### config.mk
export PLATFORM = ihp-sg13g2
export DESIGN_NAME = decoder_strobe_gen
export DESIGN_NICKNAME = d
export VERILOG_FILES = /design/src/rtl/decoder_pkg.sv /design/src/rtl/decoder_core.sv /design/src/rtl/decoder_strobe_gen.sv
export SDC_FILE = /design/constraint.sdc
export NUM_CORES = 1
export LEC_CHECK = 0
export BUFFER_PORTS_ARGS = -buffer_cell sg13g2_buf_4
export CORE_MARGIN = 20
export CORE_UTILIZATION = 50
export CTS_BUF_LIST = sg13g2_buf_4
export DETAILED_ROUTE_END_ITERATION = 8
export MAX_ROUTING_LAYER = Metal4
export PLACE_DENSITY = 0.78
export SLEW_MARGIN = 20
export SYNTH_ARGS = -nofsm -noshare
export SYNTH_HDL_FRONTEND = slang
export SYNTH_SLANG_ARGS = --single-unit
### constraint.sdc
create_clock -name clk -period 0.9 [get_ports clk]
set_input_delay 0.18 -clock clk [delete_from_list [all_inputs] [get_ports clk]]
set_output_delay 0.18 -clock clk [all_outputs]
set_load 0.01 [all_outputs]
### src/rtl/decoder_pkg.sv
// Shared types for the registered code decoder / strobe generator.
// Latency: n/a (types only). Backpressure: n/a.
// Mode encoding matches the in_mode field on the request interface.
package decoder_pkg;

    typedef enum logic [1:0] {
        MODE_ONEHOT  = 2'b00,
        MODE_THERMO  = 2'b01,
        MODE_ITHERMO = 2'b10,
        MODE_RSVD    = 2'b11
    } mode_e;

    typedef enum logic {
        IDLE = 1'b0,
        HOLD = 1'b1
    } state_e;

endpackage

### src/rtl/decoder_core.sv
// Combinational code-to-word decoder: one-hot, thermometer or inverse thermometer.
// Latency: zero cycles (pure logic).
// Backpressure: none; err flags out-of-range codes and the reserved mode.
module decoder_core
    import decoder_pkg::*;
#(
    parameter int IN_W  = 3,
    parameter int OUT_W = 2**IN_W
) (
    input  logic [IN_W-1:0]  code,
    input  mode_e            mode,
    output logic [OUT_W-1:0] word,
    output logic             err
);

    logic [31:0] k;

    always_comb begin
        k    = 32'(code);
        word = '0;
        err  = 1'b0;
        if (k >= 32'(OUT_W)) begin
            err = 1'b1;
        end else begin
            for (int i = 0; i < OUT_W; i++) begin
                case (mode)
                    MODE_ONEHOT:  word[i] = (unsigned'(i) == k);
                    MODE_THERMO:  word[i] = (unsigned'(i) <= k);
                    MODE_ITHERMO: word[i] = (unsigned'(i) >= k);
                    default:      err     = 1'b1;
                endcase
            end
        end
        // Any error blanks the word so downstream enables never see a partial pattern.
        if (err) begin
            word = '0;
        end
    end

endmodule

### src/rtl/decoder_strobe_gen.sv
// Registered decoder that holds the decoded word as a strobe for in_hold+1 cycles.
// Latency: request accepted at edge N is visible on out right after edge N.
// Backpressure: in_ready low while a strobe still has cycles left; ready again on its last cycle.
module decoder_strobe_gen
    import decoder_pkg::*;
#(
    parameter int IN_W  = 3,
    parameter int OUT_W = 2**IN_W,
    parameter int CNT_W = 8
) (
    input  logic             clk,
    input  logic             rst_n,
    input  logic             in_valid,
    output logic             in_ready,
    input  logic [IN_W-1:0]  in_code,
    input  logic [1:0]       in_mode,
    input  logic [CNT_W-1:0] in_hold,
    output logic [OUT_W-1:0] out,
    output logic             out_valid,
    output logic             out_err,
    output logic             busy
);

    state_e             state, state_nxt;
    logic [CNT_W-1:0]   cnt, cnt_nxt;
    logic [OUT_W-1:0]   out_nxt;
    logic               out_valid_nxt;
    logic               out_err_nxt;
    logic [OUT_W-1:0]   dec_word;
    logic               dec_err;
    logic               accept;

    decoder_core #(
        .IN_W  (IN_W),
        .OUT_W (OUT_W)
    ) u_core (
        .code (in_code),
        .mode (mode_e'(in_mode)),
        .word (dec_word),
        .err  (dec_err)
    );

    // Ready on the final hold cycle too, so strobes can run back to back.
    assign in_ready = rst_n && ((state == IDLE) || (cnt == '0));
    assign accept   = in_valid && in_ready;
    assign busy     = (state == HOLD);

    always_ff @(posedge clk or negedge rst_n) begin
        if (!rst_n) begin
            state     <= IDLE;
            cnt       <= '0;
            out       <= '0;
            out_valid <= 1'b0;
            out_err   <= 1'b0;
        end else begin
            state     <= state_nxt;
            cnt       <= cnt_nxt;
            out       <= out_nxt;
            out_valid <= out_valid_nxt;
            out_err   <= out_err_nxt;
        end
    end

    always_comb begin
        state_nxt     = state;
        cnt_nxt       = cnt;
        out_nxt       = out;
        out_valid_nxt = out_valid;
        out_err_nxt   = out_err;
        if (accept) begin
            state_nxt     = HOLD;
            cnt_nxt       = in_hold;
            out_nxt       = dec_word;
            out_valid_nxt = 1'b1;
            out_err_nxt   = dec_err;
        end else if (state == HOLD) begin
            if (cnt != '0) begin
                cnt_nxt = cnt - 1'b1;
            end else begin
                state_nxt     = IDLE;
                out_nxt       = '0;
                out_valid_nxt = 1'b0;
                out_err_nxt   = 1'b0;
            end
        end
    end

endmodule

Word-level counts from Yosys, hierarchy flattened
Cells that the tools add are included.
{"block": "word_totals", "output_inout_bits": 12, "ff_bits": 19, "in_bits": 16, "mem_count": 0, "mem_bits_ro": 0, "ram_bits": 0, "latchBits": 0, "word_cells": 66}
{"block": "op_classes", "n_reduce_logical": 12, "magnitude_cmp": 14, "add_sub_neg": 1, "n_eq_ne": 10, "n_div": 0, "shift": 0, "mul": 0, "mux": 23, "n_bitwise": 1}
{"operator": "$mux 8", "count": 7}
{"operator": "$pmux 1 s3", "count": 8}
{"operator": "$eq 3x3->1 const A", "count": 4}
{"operator": "$le 3x3->1 const A", "count": 4}
{"operator": "$ge 3x3->1 const A", "count": 3}
{"operator": "$logic_not 8->1", "count": 1}
{"operator": "$mux 1", "count": 8}
{"operator": "$reduce_bool 8->1", "count": 1}
{"operator": "$sub 8x1->8 const B", "count": 1}
{"operator": "$eq 2x3->1 const A", "count": 2}
{"operator": "$ge 1x3->1 const A", "count": 2}
{"operator": "$ge 2x3->1 const A", "count": 2}
{"operator": "$le 2x3->1 const A", "count": 2}
{"operator": "$reduce_and 2->1", "count": 2}
{"operator": "$reduce_bool 2->1", "count": 2}
{"operator": "$eq 1x3->1 const A", "count": 1}
{"operator": "$le 1x3->1 const A", "count": 1}
{"operator": "$logic_not 3->1", "count": 1}
{"operator": "$reduce_or 3->1", "count": 1}
{"operator": "$eq 2x1->1 const B", "count": 1}
{"operator": "$eq 2x2->1 const B", "count": 1}
{"operator": "$logic_and 1x1->1", "count": 2}
{"operator": "$logic_not 2->1", "count": 1}
{"operator": "$ne 2x2->1 const B", "count": 1}
{"operator": "other kinds (2)", "count": 2}

Logic depth before layout (Yosys ltp)
Gate-level depths: netlist of run 1.
{"block": "logic_depth", "word_depth": 6, "mapped_depth": 7, "mapped_depth_nobuf": 4}

By module
From an unflattened synthesis of run 1, not the netlist that was laid out.
{"block": "hier_totals", "hier_cells": 152, "hier_area_um2": 2248.0}
{"mod": "decoder_strobe_gen", "instances": 1, "area_per_inst_um2": 1919.6, "seq_area_each_um2": 930.8, "cells_each": 117}
{"mod": "decoder_core", "instances": 1, "area_per_inst_um2": 328.4, "seq_area_each_um2": 0.0, "cells_each": 35}

Worst setup path after synthesis of run 1
No wires, ideal clock.
{"block": "synth_timing", "path_type": "register to register", "from": "register cnt[0]", "to": "register out[0]", "slack_ns": -0.045, "required_ns": 0.773, "path_buffers": 2, "setup_time_ns": 0.127, "arrival_ns": 0.818, "period_less_slack_ns": 0.945, "path_stages_with_launch": 7, "path_cell_list": "dfrbpq_1 nor4_2 a21o_2 buf_8 nand3_1 buf_4 o21ai_1"}
{"block": "synth_via", "elab_chain_len": 6, "word_cells_on_any_way": 9, "classes_between": "1 x eq/ne; 1 x mux; 7 x reduce/logical"}
{"item": "from (decl)", "line_no": "decoder_strobe_gen.sv:25", "text": "logic [CNT_W-1:0] cnt, cnt_nxt;"}
{"item": "from (signal assigned)", "line_no": "decoder_strobe_gen.sv:57", "text": "cnt <= cnt_nxt;"}
{"item": "$logic_not 8->1", "line_no": "decoder_strobe_gen.sv:44", "text": "assign in_ready = rst_n && ((state == IDLE) || (cnt == '0));"}
{"item": "$logic_or 1x1->1", "line_no": "decoder_strobe_gen.sv:44"}
{"item": "$logic_and 1x1->1", "line_no": "decoder_strobe_gen.sv:44"}
{"item": "$logic_and 1x1->1", "line_no": "decoder_strobe_gen.sv:45", "text": "assign accept = in_valid && in_ready;"}
{"item": "$ne 2x2->1 (no line) / $reduce_bool 2->1 (equally long branches)"}
{"item": "$reduce_and 2->1 (no line)"}
{"item": "to (signal assigned)", "line_no": "decoder_strobe_gen.sv:58", "text": "out <= out_nxt;"}
{"item": "to (decl)", "line_no": "decoder_strobe_gen.sv:18", "text": "output logic [OUT_W-1:0] out,"}
Parallel ways exist; a longest one is shown, timed or not.
A chain may end at the register's enable or synchronous reset.

Worst setup path after layout of run 1
{"block": "layout_timing", "from": "register cnt[7]", "to": "output port in_ready"}
{"block": "layout_via", "elab_chain_len": 3}
{"item": "$logic_not 8->1", "line_no": "decoder_strobe_gen.sv:44"}
{"item": "$logic_or 1x1->1", "line_no": "decoder_strobe_gen.sv:44"}
{"item": "$logic_and 1x1->1", "line_no": "decoder_strobe_gen.sv:44"}
{"item": "to (decl)", "line_no": "decoder_strobe_gen.sv:14", "text": "output logic in_ready,"}
Every way passes these cells.

==> metrics, run 1 <==
CTS buffer count=5; number of top-level pins=28; final hold vios=0; Total Nets Final=203; CP max stage delay=0.19 ns; hold_ws=0.184 ns; PortBufs=27; starting density of the core=53.0%; Synth Cell Area=2030 um2; die area=10,800 um2; wirelength, routed=4510 um; Synth Instances=128; gr usage total=8.67%; status=finished with violations; first-pass GRT wire length=7280 um; setup slack, reg-to-reg=-0.12 ns; syn nets=144; hold crit path type=in2reg; largest net degree at the start of global routing=9; Internal Pwr Total=2610 uW; Final Worst Setup Slack=-0.166 ns; clock network fraction of total power=11.0%; P&R area growth vs syn=34.1%; Setup CP Type=reg2out; initial antenna violation count=0; crit-path max FO=2; critical path's slowest cell=dfrbpq_2; Setup Viol. Count Final=16; max-fanout violation count=0; Max Cap Viol=0; routed len/inst=24.1 um; Peak VDD IR=0.0143 V; fin. max-slew vios=0; CP Data Required Time=0.72 ns; ordered list of cells on the worst path=nor4_2 -> a21o_2 -> and2_1 -> buf_8; Worst setup EP type=output pin; worst relative slew slack=91.7%; combinational power share=39.4%; fmax=938 MHz; top cells by area, synth=dfrbpq_1 46%, nand3_1 8.5%, o21ai_1 8.0%; CP Launch Type=flop; Cell Pwr Density=1350 nW/um2; Layout Skew=0.00696 ns; clock sink count=19; core region area=3830 um2; Detail Placement HPWL=3560 um; sw frac=29.0%; die width=104 um; Synth cell types=29; Hold-fix buffers, CTS=0; Avg Vias per Cell=6.19; # fillers=176; drt drc=0; drt pass-1 iters=4; syn_area_per_cell=15.9 um2; GP Congestion=0.640; Final Cycle Share=118%; Root Driver=buf_4; Synth area leader=dfrbpq_1; failing checks=negative setup slack; RSZ-0062 raised after global routing=yes; leak pwr=0.0908 uW; vias=1,158; Synth top area share=45.8%; Post-Layout Cell Count=187; Std-Cell Rows=16; Max Buffers Root-to-Sink=2; layout cell share with drive strength beyond 1=31.6%; placed cell count=176; H-tree Lvls=2; n_diodes=0; Final Util=71.1%; die height=104 um; Final min period=1.07 ns; Seq cells post-synth=19; worst skew pair latency=0.19 ns; grt total ovfl=0; initial drt markers=121; clk slew on worst S/H paths=0.04 ns; crit-path leading delay family=simple AND/OR/NAND/NOR gates; Top FF cell, synth=dfrbpq_1; Seq/Total Area, Yosys=45.8%; Seq pwr share=49.7%; Data arrival, critical path=0.89 ns; vias in the first global route=1,231; Slew @ Worst Pin=0.208 ns; CTS tree=done; TAP cells=0; yosys warns=1; Detail Route Antenna Nets=0; switching power=1060 uW; Buf/Inv on CP=1
## layer usage
| metal | routed length, um | track usage [%] |
|---|---|---|
| Metal3 | 1780 | 8.95 |
| Metal4 | 322 | 0.870 |
| Metal2 | 2410 | 16.1 |
| Metal5 | 0 | - |
## final timing paths
kind	from	cells past startpoint	endpoint
setup / recovery	cnt[7]$_DFFE_PN0P_	4	in_ready
hold / removal	in_hold[3]	3	cnt[3]$_DFFE_PN0P_
setup reg to reg	cnt[7]$_DFFE_PN0P_	6	out[1]$_DFFE_PN0P_
hold reg to reg	out_err$_DFFE_PN0P_	2	out_err$_DFFE_PN0P_
max in group asynchronous	rst_n	4	busy$_DFF_PN0_
min in group asynchronous	rst_n	2	cnt[3]$_DFFE_PN0P_
## Yosys cell counts, drive strengths merged (3+ instances only)
cell type	count
dfrbpq	19
nand3	19
o21ai	18
nand2	11
nor2	9
a21oi	8
buf	7
nor3	6
and2	5
inv	4
mux2	4
nand4	3
## final cells by class
class	count	area (um2)	area share, %
repair buffers	59	686	25.2
inverters	4	23.6	0.866
clock inverters	2	10.9	0.400
flip-flops and latches	19	938	34.4
multi-input cells	98	992	36.4
clock buffers	5	72.6	2.66
## metrics by stage
stage / worst slack (ns) / power [uW] / setup TNS [ns] / area (um2)
detailed placement: -0.0494 / 3110 / -0.323 / 2560
finish: -0.166 / 3670 / -1.45 / 2720
global placement: -0.0186 / 3050 / -0.0540 / 2560
global route: -0.218 / 3860 / -2.40 / 2720
CTS: -0.153 / 3570 / -1.46 / 2670
floorplan: -0.0133 / 2560 / -0.105 / 2040
## power by group through the flow
stage | clock (uW) | combinational [uW] | sequential [uW]
after floorplan | 0 | 689 | 1870
after global routing | 437 | 1580 | 1850
after CTS | 410 | 1340 | 1820
after global placement | 0 | 1220 | 1830
after detailed placement | 0 | 1270 | 1840
final | 402 | 1440 | 1820
## cell families (layout without fill, tap and decap cells)
kind of cell	after synthesis	in the layout	share of synthesized area [%]
multiplexers	4	4	3.57
flip-flops	19	19	45.8
AO/OA/AOI/OAI	30	30	14.2
AND/OR/NAND/NOR	63	63	29.6
buffers and inverters	11	70	6.08
XOR/XNOR	1	1	0.715
## worst min-delay path, delay by kind of cell
kind / cells / cell delay, ns
compound gates: 1 / 0.05
buf+inv: 1 / 0.06
simple gates: 1 / 0.05
## placed cells by master (no fill, tap or decap), types with 2 or more instances in the layout
cell and n:
dfrbpq_2 4, nand2b_1 2, nor4_2 2, and2_1 5
nand3b_1 2, nand2_2 2, nand3_1 19, or2_1 2
inv_1 5, nor3_1 3, nand4_1 3, dfrbpq_1 15
buf_2 8, buf_4 34, a21oi_1 7, nor2_1 9
o21ai_1 18, buf_1 20, nand2_1 9, buf_8 2
nor3_2 3, mux2_1 4
## timing repair
item,in CTS,in global routing
setup buffers,3,1
setup endpoints to repair,14,20
pin swaps,5,5
resized for setup,5,8
## sequential cells by signal, indices dropped and copies added, names as in the netlist
name and cells:
cnt 8, busy 1, out 8, out_valid 1, out_err 1
No activity file was read; power rests on OpenSTA's default activity.
==> inputs of run 2 (changes only) <==
- CORE_UTILIZATION: 50 -> 39
- PLACE_DENSITY: 0.78 -> unset
==> run 2 against run 1 <==
Effect of this change:
- the run still ends with negative setup slack unresolved
- first-iteration DRC count down 34%
- count of clock-buffer cells in the layout unchanged
- via count about the same
- register-to-register slack about the same
- sequential share of layout area fell by 1.1 points
- setup slack improved by 0.013 ns
- final cell count grew 4.3%
- combinational power rose by 8%
- critical endpoint unchanged
- largest cell class unchanged
- highest routed layer unchanged
==> metrics, run 2 (synthesized netlist as in run 1, its figures left out) <==
CP Data Required Time=0.72 ns (about the same); Final Cycle Share=117% (-1.4 points); P&R area growth vs syn=38.4%; Avg Vias per Cell=5.94 (-4.0%); Final Util=57.8% (-13 points); Max Buffers Root-to-Sink=2 (unchanged); gr usage total=7.47% (-1.2 points); critical path's slowest cell=dfrbpq_1; CTS buffer count=5 (unchanged); Std-Cell Rows=18 (+2); Final min period=1.05 ns (-0.0127 ns); TAP cells=0 (unchanged); clk slew on worst S/H paths=0.04 ns (about the same); die height=112 um (+8.1%); reg-to-reg startpoint=cnt[3]$_DFFE_PN0P_; die area=12,600 um2 (+17%); Max Cap Viol=0 (unchanged); hold_ws=0.157 ns (-0.0261 ns); most common library cell in the layout ignoring fill and taps=buf_4; CP max stage delay=0.19 ns (about the same); setup_tns=-1.67 ns (-0.223 ns); vias=1,159 (+0.086%); PortBufs=27 (unchanged); largest registers=cnt: 8 flops, out: 8 flops; Worst setup EP type=output pin; switching power=1100 uW (+3.8%); Final Cell Area=2810 um2 (+3.2%); Multi-input gate area=1010 um2 (+2.2%); Reg2Reg Depth=7 (+1); Setup Viol. Count Final=18 (+2); sw frac=29.2% (+0.20 points); GP Congestion=0.626 (-2.1%); clock sink count=19 (unchanged); failing checks=negative setup slack; register area=938 um2 (unchanged); crit-path max FO=2 (unchanged); worst hold stages=3 (unchanged); grt total ovfl=0 (unchanged); CTS tree=done; core region area=4870 um2 (+27%); fmax=949 MHz (+1.2%); hold crit path type=in2reg; drt pass-1 iters=4 (unchanged); fin. max-slew vios=0 (unchanged); RSZ-0062 raised after global routing=yes; die width=112 um (+8.1%); combinational power share=41.1% (+1.7 points); Data arrival, critical path=0.87 ns (-0.02 ns); setup slack, reg-to-reg=-0.12 ns (about the same); initial drt markers=80 (-34%); Crit Reg-Reg Endpoint=cnt[3]$_DFFE_PN0P_; CP Launch Type=flop; Total Nets Final=210 (+3.4%); worst skew pair latency=0.19 ns (about the same); Seq pwr share=48.1% (-1.6 points); Routed Metal3 length=1820 um (+2.0%); Detail Placement HPWL=3540 um (-0.47%); largest net degree at the start of global routing=9 (unchanged); status=finished with violations; routed len/inst=24.3 um (+0.85%); # fillers=283 (+61%); HP Start=in_hold[3]; Metal4 wire len=156 um (-52%); drt drc=0 (unchanged); clock network fraction of total power=10.9% (about the same); Final Worst Setup Slack=-0.153 ns (+0.0127 ns); Peak VDD IR=0.00894 V (-37%); H-tree Lvls=2 (unchanged); Total Power=3780 uW (+3.0%); Layout Skew=0.00203 ns (-0.00494 ns); sink of the worst hold path=cnt[3]$_DFFE_PN0P_; n_diodes=0 (unchanged); final hold vios=0 (unchanged); commonest non-fill, non-tap cells in the layout=32 x buf_4, 24 x buf_1, 19 x nand3_1, 18 x o21ai_1, 15 x dfrbpq_1; Internal Pwr Total=2680 uW (+2.7%); Slew @ Worst Pin=0.219 ns (+0.0114 ns); number of top-level pins=28 (unchanged); wl on Metal2=2770 um (+15%); initial antenna violation count=0 (unchanged); CP Depth=4 (unchanged); ordered list of cells on the worst path=nor4_2 -> a21o_2 -> and2_2 -> buf_8; wirelength, routed=4750 um (+5.2%); max-fanout violation count=0 (unchanged); leak pwr=0.145 uW (+60%); Detail Route Antenna Nets=0 (unchanged); starting density of the core=41.7% (-11 points); vias in the first global route=1,163 (-5.5%); layout cell share with drive strength beyond 1=34.4% (+2.8 points); first-pass GRT wire length=7240 um (-0.49%); crit-path leading delay family=simple AND/OR/NAND/NOR gates; Cell Pwr Density=1350 nW/um2 (-0.16%); Buf/Inv on CP=1 (unchanged); Root Driver=buf_4; worst relative slew slack=91.3% (-0.46 points); Setup CP Type=reg2out; placed standard-cell area=2560 um2 (+0.21%)
run 2: how the worst max path moves through the flow:
stage                       startpoint            endpoint  slack, ns
global route        cnt[3]$_DFFE_PN0P_            in_ready      -0.21
detailed placement  cnt[5]$_DFFE_PN0P_  out[0]$_DFFE_PN0P_      -0.04
global placement    cnt[5]$_DFFE_PN0P_  out[2]$_DFFE_PN0P_      -0.07
floorplan           cnt[1]$_DFFE_PN0P_  out[7]$_DFFE_PN0P_      -0.01
CTS                 cnt[5]$_DFFE_PN0P_            in_ready      -0.15
finish              cnt[5]$_DFFE_PN0P_            in_ready      -0.15
run 2: power by group through the flow:
stage | clock network (uW) | logic [uW] | registers (uW)
6_report | 411 | 1550 | 1820
5_1_grt | 458 | 1700 | 1850
4_1_cts | 417 | 1400 | 1800
3_5_place_dp | 0 | 1270 | 1830
3_3_place_gp | 0 | 1250 | 1820
2_1_floorplan | 0 | 689 | 1870
run 2: layout make-up:
| type | instances | area share, % |
|---|---|---|
| multi-input combinational | 98 | 36.1 |
| clock inverter | 3 | 0.581 |
| clock buffer | 5 | 2.58 |
| timing repair buffer | 66 | 26.5 |
| inverter | 4 | 0.839 |
| sequential | 19 | 33.4 |
run 2: tightest hold or removal path: cells and delay by family:
kind | cells | cell delay [ns]
and+or+nand+nor | 1 | 0.04
AOI/OAI and AO/OA | 1 | 0.04
buffers and inverters | 1 | 0.06
run 2: metrics by stage:
stage | setup WS, ns | cells
finish | -0.153 | 195
CTS | -0.152 | 192
global placement | -0.0700 | 176
floorplan | -0.0133 | 128
detailed placement | -0.0404 | 176
global route | -0.206 | 195
run 2: repair_timing:
action | in CTS | in global routing
endpoints found under the setup margin | 14 | 20
setup buffers | 9 | 4
endpoints found under the hold margin | 0 | 0
hold buffers | 0 | 0
pin swaps | 7 | 9
resized for setup | 8 | 14
run 2: layer usage:
| layer | GRT usage, % | part of all wire (%) |
|---|---|---|
| Metal5 | - | 0 |
| Metal4 | 0 | 3.3 |
| Metal3 | 7.82 | 38 |
| Metal2 | 14.5 | 58 |
